===== src/rtl/spi_register_file.sv =====
// Bank of multi-byte SPI registers on the shared opcode/operand bus.
// Reads come from a snapshot taken at transaction start; writes commit atomically on the last byte.
module spi_register_file #(
    parameter int unsigned BASE_ADDRESS   = 'hD0,
    parameter int unsigned REGISTER_COUNT = 4,
    parameter int unsigned REGISTER_BYTES = 2,
    parameter logic [REGISTER_COUNT*REGISTER_BYTES*8-1:0] RESET_VALUE = '0,
    parameter logic [REGISTER_COUNT-1:0] WRITABLE_MASK = '1
) (
    input  logic                                       clock_in,
    input  logic                                       reset_in,
    input  logic [7:0]                                 opcode_in,
    input  logic                                       opcode_valid_in,
    input  logic [7:0]                                 operand_in,
    input  logic                                       operand_valid_in,
    input  logic [31:0]                                operand_count_in,
    output logic [7:0]                                 response_out,
    output logic                                       response_valid_out,
    output logic [REGISTER_COUNT*REGISTER_BYTES*8-1:0] register_values_out,
    output logic [REGISTER_COUNT-1:0]                  write_strobe_out,
    input  logic [REGISTER_COUNT-1:0]                  hw_load_in,
    input  logic [REGISTER_COUNT*REGISTER_BYTES*8-1:0] hw_value_in
);

    localparam int unsigned REG_W   = REGISTER_BYTES * 8;
    localparam int unsigned INDEX_W = (REGISTER_COUNT > 1) ? $clog2(REGISTER_COUNT) : 1;
    localparam int unsigned PTR_W   = $clog2(REGISTER_BYTES + 1);

    localparam logic [8:0]       BASE    = 9'(BASE_ADDRESS);
    localparam logic [8:0]       COUNT9  = 9'(REGISTER_COUNT);
    localparam logic [31:0]      BYTES32 = 32'(REGISTER_BYTES);
    localparam logic [31:0]      LAST32  = 32'(REGISTER_BYTES - 1);
    localparam logic [PTR_W-1:0] PTR_MAX = PTR_W'(REGISTER_BYTES);

    typedef enum logic [1:0] {
        IDLE,
        ACTIVE,
        IGNORE
    } state_t;

    state_t state, state_next;

    logic                  opcode_valid_q;
    logic                  opcode_rise;
    logic [8:0]            offset;
    logic                  in_range;
    logic                  enter;
    logic [INDEX_W-1:0]    index;
    logic [REG_W-1:0]      regs [REGISTER_COUNT];
    logic [REG_W-1:0]      snapshot;
    logic [REG_W-1:0]      shadow;
    logic [REG_W-1:0]      merged;
    logic [PTR_W-1:0]      read_ptr;
    logic                  write_accept;
    logic                  commit;
    logic [REGISTER_COUNT-1:0] strobe;

    assign opcode_rise = opcode_valid_in && !opcode_valid_q;
    // Opcodes below the base wrap to >= 257 in 9 bits, so one compare covers both ends.
    assign offset   = {1'b0, opcode_in} - BASE;
    assign in_range = (offset < COUNT9);
    assign enter    = (state == IDLE) && opcode_rise && in_range;

    assign write_accept = (state == ACTIVE) && operand_valid_in &&
                          WRITABLE_MASK[index] && (operand_count_in < BYTES32);
    assign commit       = write_accept && (operand_count_in == LAST32);

    always_ff @(posedge clock_in) begin
        if (reset_in) begin
            state <= IDLE;
        end else begin
            state <= state_next;
        end
    end

    always_comb begin
        state_next         = state;
        response_valid_out = 1'b0;
        response_out       = '0;
        case (state)
            IDLE: begin
                if (opcode_rise) begin
                    state_next = in_range ? ACTIVE : IGNORE;
                end
            end
            ACTIVE: begin
                response_valid_out = 1'b1;
                for (int unsigned b = 0; b < REGISTER_BYTES; b++) begin
                    if (read_ptr == PTR_W'(b)) begin
                        response_out = snapshot[(REGISTER_BYTES - 1 - b) * 8 +: 8];
                    end
                end
                if (!opcode_valid_in) begin
                    state_next = IDLE;
                end
            end
            IGNORE: begin
                if (!opcode_valid_in) begin
                    state_next = IDLE;
                end
            end
            default: state_next = IDLE;
        endcase
    end

    // Shadow with the current operand byte merged in, big-endian (byte 0 = MSB).
    always_comb begin
        merged = shadow;
        for (int unsigned b = 0; b < REGISTER_BYTES; b++) begin
            if (operand_count_in == 32'(b)) begin
                merged[(REGISTER_BYTES - 1 - b) * 8 +: 8] = operand_in;
            end
        end
    end

    always_ff @(posedge clock_in) begin
        if (reset_in) begin
            opcode_valid_q <= 1'b1;
            index          <= '0;
            snapshot       <= '0;
            shadow         <= '0;
            read_ptr       <= '0;
            strobe         <= '0;
            for (int unsigned i = 0; i < REGISTER_COUNT; i++) begin
                regs[i] <= RESET_VALUE[i * REG_W +: REG_W];
            end
        end else begin
            opcode_valid_q <= opcode_valid_in;
            strobe         <= '0;

            if (enter) begin
                index    <= offset[INDEX_W-1:0];
                snapshot <= regs[offset[INDEX_W-1:0]];
                shadow   <= '0;
                read_ptr <= '0;
            end else if (state == ACTIVE && operand_valid_in && read_ptr != PTR_MAX) begin
                read_ptr <= read_ptr + PTR_W'(1);
            end

            if (write_accept) begin
                shadow <= merged;
            end

            // An SPI commit takes priority over a hardware load to the same register.
            for (int unsigned i = 0; i < REGISTER_COUNT; i++) begin
                if (commit && index == INDEX_W'(i)) begin
                    regs[i]   <= merged;
                    strobe[i] <= 1'b1;
                end else if (hw_load_in[i]) begin
                    regs[i] <= hw_value_in[i * REG_W +: REG_W];
                end
            end
        end
    end

    always_comb begin
        register_values_out = '0;
        for (int unsigned i = 0; i < REGISTER_COUNT; i++) begin
            register_values_out[i * REG_W +: REG_W] = regs[i];
        end
    end

    assign write_strobe_out = strobe;

endmodule


===== config.mk =====
export PLATFORM = ihp-sg13g2
export DESIGN_NAME = spi_register_file
export DESIGN_NICKNAME = d
export VERILOG_FILES = /design/src/rtl/spi_register_file.sv
export SDC_FILE = /design/constraint.sdc
export NUM_CORES = 1
export LEC_CHECK = 0
export ABC_CLOCK_PERIOD_IN_PS = 1300
export BUFFER_PORTS_ARGS = -buffer_cell sg13g2_buf_1
export CORE_MARGIN = 25
export CORE_UTILIZATION = 48
export CTS_BUF_LIST = sg13g2_buf_8 sg13g2_buf_16
export CTS_CLUSTER_SIZE = 8
export DETAILED_ROUTE_END_ITERATION = 10
export GPL_TIMING_DRIVEN = 0
export PLACE_DENSITY = 0.88
export RECOVER_POWER = 100
export SLEW_MARGIN = 40
export SYNTH_ARGS = -nofsm -noshare
export SYNTH_HDL_FRONTEND = slang
export SYNTH_SLANG_ARGS = --single-unit

===== constraint.sdc =====
create_clock -name clock_in -period 1.3 [get_ports clock_in]
set_input_delay 0 -clock clock_in [delete_from_list [all_inputs] [get_ports clock_in]]
set_output_delay 0 -clock clock_in [all_outputs]
set_load 0.05 [all_outputs]

==> results.toml, run 1 <==
[timing]
finalSetupViolCount = 70
max_freq_mhz = 643
holdWs_ns = 0.125
drv_slew = 0
drv_fanout = 1
period_needed_ns = 1.55
finalHoldViolations = 0
slew_headroom_pct = 81.7
fin_skew_ns = 0.00815
grt_setup_unrepaired = "yes"
setup_ws_ns = -0.255
worst_pin_slew_ns = 0.458
fin_crit_sh_pct = 120

[setup_path]
startpoint_type = "register"
rrSetupSlack_ns = -0.25
crit_fanout = 8
crit_path_end_kind = "register"
worstSetupPathType = "reg2reg"
cp_data_arrival_time_ns = 1.69
required_ns = 1.43

[global_routing]
grt_pass1_vias = 6829
track_usage_pct = 13.5
grt_max_degree = 17
antenna_found_initial = 0
overflow = 0
grt_pass1_wl_um = 57300

[clock_network]
path_clk_slew_ns = 0.03
clk_latency_ns = 0.30
htreeDepth = 4
cts_sinks = 107
clk_path_buf_depth = 2
cts_tree = "done"
cts-root-buf = "buf_8"
cts_buffers = 17

[layout]
layout_common_cells = "241 x buf_1, 107 x tiehi, 106 x dfrbpq_1"
fillCellCount = 702
nets = 1233
regArea_um2 = 5240
antenna_cells = 0
drive_above_1_share_pct = 18.1
layout_commonest_cell = "buf_1"
multi_input_area_um2 = 5100
areaGrowthSynthToFinish_pct = 59.5

[drt]
wl_per_cell_um = 41.1
drc = 0
wl_um = 46300
drt-pass1-iter-count = 5
ant_nets = 0
viasPerCell = 6.83
num_vias = 7695
drt-initial-drc-count = 1030

[synth]
synth_compound_area_share_pct = 15.6
synth_comb_area_leader = "simple AND/OR/NAND/NOR gates"
synth_cell_type_count = 33
ys_seq_elements = 107
synth_xor_area_share_pct = 0.138
ys_seq_area_share_pct = 49.8
synth_area_per_cell_um2 = 16.4
synth-simple-area-share_pct = 20.7
synthCells = 641
synth.mux.area_fraction_pct = 8.67
ys_warn_count = 1
post_synth_instance_area_um2 = 10500

[floorplanning]
taps = 0
initial_utilization_pct = 49.7
rows = 38
coreArea_um2 = 21200
die-width_um = 198
die_h_um = 198
io_pins = 197
dieArea_um2 = 39200

[outcome]
violations = "fanout limit, setup timing"
status = "complete, but fails checks"

[pwr]
leakage_nw = 456
p_total_mw = 8.55
ir_drop_uv = 23200
pwr_density_cell_nw_per_um2 = 509

[hold_path]
hp-class = "in2reg"

[placed_design]
gp_congestion = 0.548
hpwl_um = 27000
io_buffers = 192

[flow_run]
max_cap_viol_count = 0
## flip-flops by register name (all words and copies together) (netlist names)
| signal | count |
|---|---|
| opcode_valid_q | 1 |
| regs | 64 |
| state | 2 |
| write_strobe_out | 4 |
| snapshot | 16 |
| read_ptr | 2 |
| index | 2 |
| shadow | 16 |
## critical path, cell delays in order, from the launching register on
cell      delay, ns
dfrbpq_2       0.19
nor2b_2        0.15
nand3_1        0.14
buf_4          0.13
nor3_2         0.17
and3_1         0.21
buf_8          0.10
buf_16         0.08
a21oi_2        0.04
o21ai_1        0.19
## report_power, final
group | switching (mW) | internal, mW | total, mW
clock network | 1.13 | 1.88 | 3.01
registers | 0.0458 | 4.54 | 4.58
logic | 0.527 | 0.424 | 0.952
total | 1.70 | 6.84 | 8.55
## synth_stat cells (all sizes together)
master,count,area (um2)
nor4,10,207
nor2b,32,294
o21ai,71,644
inv,24,131
buf,48,397
mux4,16,610
nand2,113,853
or2,6,54.4
dfrbpq,107,5240
a221oi,1,14.5
a21oi,97,896
nand2b,3,27.2
mux2,16,303
nor3,11,114
or3,1,12.7
nor2,53,388
a22oi,8,86.8
nand3,12,109
tiehi,1,7.26
xor2,1,14.5
and3,7,88.9
nand4,2,21.8
and2,1,9.07
## cells by family (layout without fill, tap and decap cells)
family	after synthesis	count (layout)
simple gates	251	251
compound gates	177	177
flops	107	107
buf+inv	72	451
mux	32	32
other cells	1	107
xor+xnor	1	1
## final timing paths
check | endpoint | start | cells after the start
min reg2reg | snapshot[5] | snapshot[5] | 2
max | regs[1][2] | state[0] | 9
max reg2reg | regs[1][2] | state[0] | 9
min | regs[3][3] | hw_load_in[3] | 5
## metal layers
layer	share of wire [%]	wire, um	track usage (%)	vias up
Metal1	-	-	-	3145
Metal2	44	20500	34.7	3609
Metal3	37	17000	18.3	880
Metal4	18	8240	3.15	61
Metal5	1.2	550	0	-
## per-stage QoR
stage,TNS (ns),instance area [um2],cells,utilization [%],worst slack (ns)
finish,-7.78,16800,1126,79.3,-0.255
global route,-13.62,16800,1126,79.3,-0.297
CTS,-0.0380,15700,1105,74.4,-0.0283
detailed placement,-29.08,13100,970,62.0,-0.618
global placement,-12.37,12900,939,61.0,-0.324
floorplan,-1.37,11500,747,-,-0.0713
## repair_timing
item / in CTS / in global routing
hold buffers: 76 / 1
hold endpoints to repair: 83 / 1
cloned: 0 / 0
endpoints found under the setup margin: 73 / 107
gates resized for setup: 62 / 131
pin swaps: 15 / 39
setup buffers: 27 / 23
## area by class of cell
class                      count  area share (%)
buffer                        46            3.79
inverter                      24           0.778
multi-input combinational    461            30.4
clock inverter                15           0.486
tie                          107            4.63
sequential                   107            31.2
timing repair buffer         349            24.2
clock buffer                  17            4.46
Power figures use the tool's default switching activity.
==> run 2, diff against run 1 <==
--- a/config.mk
+++ b/config.mk
@@ -5,7 +5,7 @@
 export SDC_FILE = /design/constraint.sdc
 export NUM_CORES = 1
 export LEC_CHECK = 0
-export ABC_CLOCK_PERIOD_IN_PS = 1300
+export ABC_CLOCK_PERIOD_IN_PS = 1340
 export BUFFER_PORTS_ARGS = -buffer_cell sg13g2_buf_1
 export CORE_MARGIN = 25
 export CORE_UTILIZATION = 48
==> constraint.sdc (replaced) <==
create_clock -name clock_in -period 1.34 [get_ports clock_in]
set_input_delay 0 -clock clock_in [delete_from_list [all_inputs] [get_ports clock_in]]
set_output_delay 0 -clock clock_in [all_outputs]
set_load 0.05 [all_outputs]
==> run 2 against run 1 <==
The run still ends with fanout limit, setup timing unresolved. Die area did not move. Sequential power fell by 3%. Cell count rose by 0.36%. Core utilization fell by 2.0 points. Via count fell by 1.6%. Non-clock buffer count rose by 4. Register-to-register slack improved by 0.13 ns. Global-route usage fell by 0.61 points. Critical path type is now in2reg.
==> results.toml, run 2 (same netlist as run 1, synthesis figures left out) <==
[drt]
drc = 0
ant_nets = 0
wl_um = 43900
drt-initial-drc-count = 897
wl_per_cell_um = 38.9
viasPerCell = 6.70
num_vias = 7570
drt-pass1-iter-count = 5

[global_routing]
grt_pass1_vias = 6647
busiest_layer = "Metal2"
overflow = 0
gr-usage-metal3_pct = 17.5
grt_max_degree = 17
track_usage_pct = 12.9
use_metal2_pct = 32.8
grt_pass1_wl_um = 54600
antenna_found_initial = 0
grt_use_metal4_pct = 3.26

[clock_network]
path_clk_slew_ns = 0.03
clk_latency_ns = 0.30
htreeDepth = 4
cts-root-buf = "buf_8"
clk_path_buf_depth = 2
cts_tree = "done"
cts_buffers = 17
cts_sinks = 107

[timing]
finalSetupViolCount = 61
grt_setup_unrepaired = "yes"
worst_pin_slew_ns = 0.480
period_needed_ns = 1.48
slew_headroom_pct = 80.9
fin_tns_setup_ns = -3.92
fin_crit_sh_pct = 111
holdWs_ns = 0.0234
finalHoldViolations = 0
drv_slew = 0
fin_skew_ns = 0.00583
setup_ws_ns = -0.142
drv_fanout = 1
max_freq_mhz = 675

[setup_path]
crit_fanout = 8
crit_path_end_kind = "register"
worstSetupPathType = "in2reg"
cp_data_arrival_time_ns = 1.66
startpoint_type = "primary input"
required_ns = 1.52

[flow_run]
max_cap_viol_count = 0

[layout]
nets = 1237
drive_above_1_share_pct = 14.9
layout.cells.non_filler = 1130
layout_commonest_cell = "buf_1"
antenna_cells = 0
design_area_um2 = 16400
largest_register = "regs"
areaGrowthSynthToFinish_pct = 55.6
final_util_pct = 77.4
largest_reg_flops = 64
layout_common_cells = "261 x buf_1, 107 x tiehi, 105 x dfrbpq_1"
top_regs = "regs x64, shadow x16, snapshot x16"

[pwr]
p_total_mw = 8.20
leakage_nw = 467
ir_drop_uv = 5170
pwr_density_cell_nw_per_um2 = 501

[placed_design]
dpl_cell_area_um2 = 13000
place_ws_ns = -0.585
gp_congestion = 0.557
io_buffers = 192
dp.cells = 970
hpwl_um = 26700

[floorplanning]
dieArea_um2 = 39200
io_pins = 197
die_h_um = 198
rows = 38
initial_utilization_pct = 49.7
die-width_um = 198
taps = 0
coreArea_um2 = 21200

[outcome]
status = "complete, but fails checks"
violations = "fanout limit, setup timing"

[hold_path]
hp-class = "in2reg"
-- run 2: cell types whose count changed in the layout (fill, tap and decap cells not counted), sizes merged --
cell / delta
buf: +5
dlygate4sd3: -1
-- run 2: cell type report --
cell class                      instances  area [um2]
Multi-Input combinational cell        461        4980
Tie cell                              107         777
Sequential cell                       107        5250
Timing Repair Buffer                  353        3840
Clock inverter                         15        81.6
Clock buffer                           17         749
Inverter                               24         131
Buffer                                 46         575
Fill cell                             725        4790
-- run 2: critical path: stages --
cell and delay (ns):
buf_1 0.07, nor4_2 0.16, nand4_1 0.23, buf_1 0.15, nor3_1 0.19, buf_2 0.15, buf_1 0.21, mux2_1 0.30
nor2_1 0.13, o21ai_1 0.07
-- run 2: worst paths after layout --
check / startpoint / end / slack [ns] / cells after the start
worst max register to register: state[0] / regs[0][6] / -0.12 / 10
worst max-delay path: operand_count_in[6] / regs[0][15] / -0.14 / 10
worst min-delay path: opcode_in[3] / state[1] / 0.02 / 4
worst min register to register: regs[1][9] / regs[1][9] / 0.31 / 2
-- run 2: power by group --
group          total (mW)  switching (mW)  internal, mW
clock                2.87            1.05          1.82
sequential           4.45          0.0444          4.40
combinational       0.875           0.488         0.387
-- run 2: repair_timing --
item                                    CTS  global route
gates resized for setup                  39           117
setup buffers                            25            34
hold endpoints to repair                 82             1
hold buffers                             75             1
endpoints found under the setup margin   68           101
pin swaps                                16            40
-- run 2: layer usage --
| metal | up-vias | wire, um |
|---|---|---|
| Metal4 | 10 | 7090 |
| Metal3 | 785 | 16700 |
| Metal2 | 3606 | 20100 |
| Metal1 | 3169 | - |
| Metal5 | - | 84 |
==> run 3, diff against run 2 <==
--- a/config.mk
+++ b/config.mk
@@ -5,10 +5,11 @@
 export SDC_FILE = /design/constraint.sdc
 export NUM_CORES = 1
 export LEC_CHECK = 0
+export ABC_AREA = 1
 export ABC_CLOCK_PERIOD_IN_PS = 1340
 export BUFFER_PORTS_ARGS = -buffer_cell sg13g2_buf_1
 export CORE_MARGIN = 25
-export CORE_UTILIZATION = 48
+export CORE_UTILIZATION = 49
 export CTS_BUF_LIST = sg13g2_buf_8 sg13g2_buf_16
 export CTS_CLUSTER_SIZE = 8
 export DETAILED_ROUTE_END_ITERATION = 10
==> run 3 against run 2 <==
The flow still finishes with violations (fanout limit, setup timing). Power rose by 1.8%. Via count up 18%. Sequential share of layout area decreased by 2.1 points. Die area grew 4.7%. Cell count is 20% higher. Clock power barely moved. Combinational power is 12% higher. Design area increased by 6.8%. Largest power group unchanged.
==> results.toml, run 3 <==
[timing]
fin_crit_sh_pct = 121
setup_ws_ns = -0.279
drv_slew = 0
slew_headroom_pct = 79.3
worst_pin_slew_ns = 0.518
max_freq_mhz = 618
drv_fanout = 1
finalHoldViolations = 0
grt_setup_unrepaired = "yes"
finalSetupViolCount = 92
fin_skew_ns = 0.00722
period_needed_ns = 1.62

[clock_network]
cts_tree = "done"
cts-root-buf = "buf_8"
path_clk_slew_ns = 0.03
cts_sinks = 107
cts_buffers = 17
clk_latency_ns = 0.31
clk_path_buf_depth = 2
htreeDepth = 4

[layout]
layout_commonest_cell = "buf_1"
nets = 1466
top_regs = "regs x64, shadow x16, snapshot x16"
final_util_pct = 76.0
drive_above_1_share_pct = 17.1
fillCellCount = 830
areaGrowthSynthToFinish_pct = 53.1
largest_register = "regs"
antenna_cells = 0
layout_common_cells = "268 x buf_1, 127 x nand2_1, 116 x inv_1"
layout.cells.non_filler = 1359
largest_reg_flops = 64

[synth]
yosysMostFrequentCell = "nand2_1"
ys_seq_area_share_pct = 45.9
synth_area_leaders = "dfrbpq_1 46%, nand2_1 14%, nor2_1 6.9%, a21oi_1 6.5%, nand3_1 5.2%"
ys_warn_count = 1
synth_cell_type_count = 26
ys_seq_elements = 107
ys.flop_type = "dfrbpq_1"
post_synth_instance_area_um2 = 11400
synthCells = 867
synth_top_area_share_pct = 45.9
yosysTopAreaCell = "dfrbpq_1"
synthTopCellsByCount = "213 x nand2_1, 109 x nor2_1, 107 x dfrbpq_1"
synth_area_per_cell_um2 = 13.2

[global_routing]
grt_pass1_wl_um = 63900
grt_pass1_vias = 7918
track_usage_pct = 14.0
grt_max_degree = 17
overflow = 0
antenna_found_initial = 0

[placed_design]
gp_congestion = 0.590
hpwl_um = 28800
dp.cells = 1211
io_buffers = 192

[floorplanning]
coreArea_um2 = 23000
dieArea_um2 = 41100
io_pins = 197
die-width_um = 203
taps = 0
rows = 40
die_h_um = 203
initial_utilization_pct = 49.7

[flow_run]
max_cap_viol_count = 0

[setup_path]
crit_start = "state[0]"
crit_fanout = 8
cp_data_arrival_time_ns = 1.81
cp_cell_sequence = "inv_2, nor2_2, nand2_2, nor3_2, buf_8, buf_16, nand4_1, buf_2, buf_8, nand2_2, buf_8, buf_16, nand2_1, nand2_2, nand2_2"
worstSetupPathType = "reg2reg"
rr_startpoint = "state[0]"
cpMostUsedCell = "nand2_2"
startpoint_type = "register"
cp_top_family = "simple AND/OR/NAND/NOR gates"
crit_path_end_kind = "register"
slowest_stage = "dfrbpq_2"
cp_num_buf_inv = 7
required_ns = 1.53
critical-path-max-stage-delay_ns = 0.19

[pwr]
p_total_mw = 8.34
ir_drop_uv = 17500
leakage_nw = 522
pwr_density_cell_nw_per_um2 = 477

[drt]
num_vias = 8960
drc = 0
drt-pass1-iter-count = 5
wl_um = 49200
wl_per_cell_um = 36.2
viasPerCell = 6.59
ant_nets = 0
drt-initial-drc-count = 1352

[outcome]
status = "complete, but fails checks"
violations = "fanout limit, setup timing"

[hold_path]
hp-class = "in2reg"
hp-start = "opcode_in[4]"
## run 3: changes by cell type in the layout (fill, tap and decap cells not counted), sizes merged, moves of 16 or more
cell and change:
buf +21, nand2 +109, nand3 +53, nor2 +58
mux4 -16, nor2b -28, dlygate4sd3 -16, inv +81
## run 3: final timing paths
path                                   end  slack, ns  cells after the start
worst max register to register  regs[1][8]      -0.28                     15
worst min register to register  regs[1][9]       0.31                      2
worst min-delay path              state[1]       0.03                      4
worst max-delay path            regs[1][8]      -0.28                     15
## run 3: cell type report
type                       instances  area (um2)  share of cell area, %
multi-input combinational        604        5600                   32.0
sequential                       107        5240                   30.0
timing repair buffer             354        3810                   21.8
tie                              107         777                   4.44
clock buffer                      17         749                   4.28
buffer                            50         631                   3.61
inverter                         105         601                   3.43
clock inverter                    15        81.6                  0.467
## run 3: routing by layer
| metal | track usage (%) | wire length [um] |
|---|---|---|
| Metal2 | 34.1 | 20000 |
| Metal3 | 20.1 | 19700 |
| Metal4 | 3.64 | 9110 |
| Metal5 | 0 | 399 |
## run 3: repair_timing
item | in CTS | in global routing
setup endpoints to repair | 96 | 108
gates cloned | 0 | 0
resized for setup | 111 | 94
pin swaps | 27 | 50
hold buffers | 60 | 0
hold endpoints to repair | 61 | 0
setup buffers | 30 | 30
## run 3: report_power, final
part           switching, mW  total (mW)  internal (mW)
clock                   1.08        2.90           1.82
combinational          0.593       0.981          0.388
sequential            0.0523        4.46           4.41
total                   1.72        8.34           6.62
## run 3: worst register-to-register path: cells and delay by family, from the launching register on
family	cells	stage delay [ns]
buffers and inverters	7	0.64
AND/OR/NAND/NOR	8	0.68
flip-flops	1	0.19
## run 3: through the flow
stage	TNS, ns	hold slack [ns]	setup slack [ns]	instance area, um2
floorplan	-3.04	0.109	-0.116	12400
global placement	-14.06	0.201	-0.326	13800
detailed placement	-36.86	0.207	-0.873	14200
CTS	-5.19	0.000384	-0.186	16900
global route	-22.41	0.0248	-0.353	17500
finish	-15.36	0.0335	-0.279	17500
## run 3: cells by family after synthesis
| kind of cell | synth area share [%] |
|---|---|
| other cells | 0.0635 |
| xor+xnor | 0.127 |
| compound gates | 12.3 |
| flops | 45.9 |
| buf+inv | 9.10 |
| mux | 2.54 |
| simple gates | 30.0 |
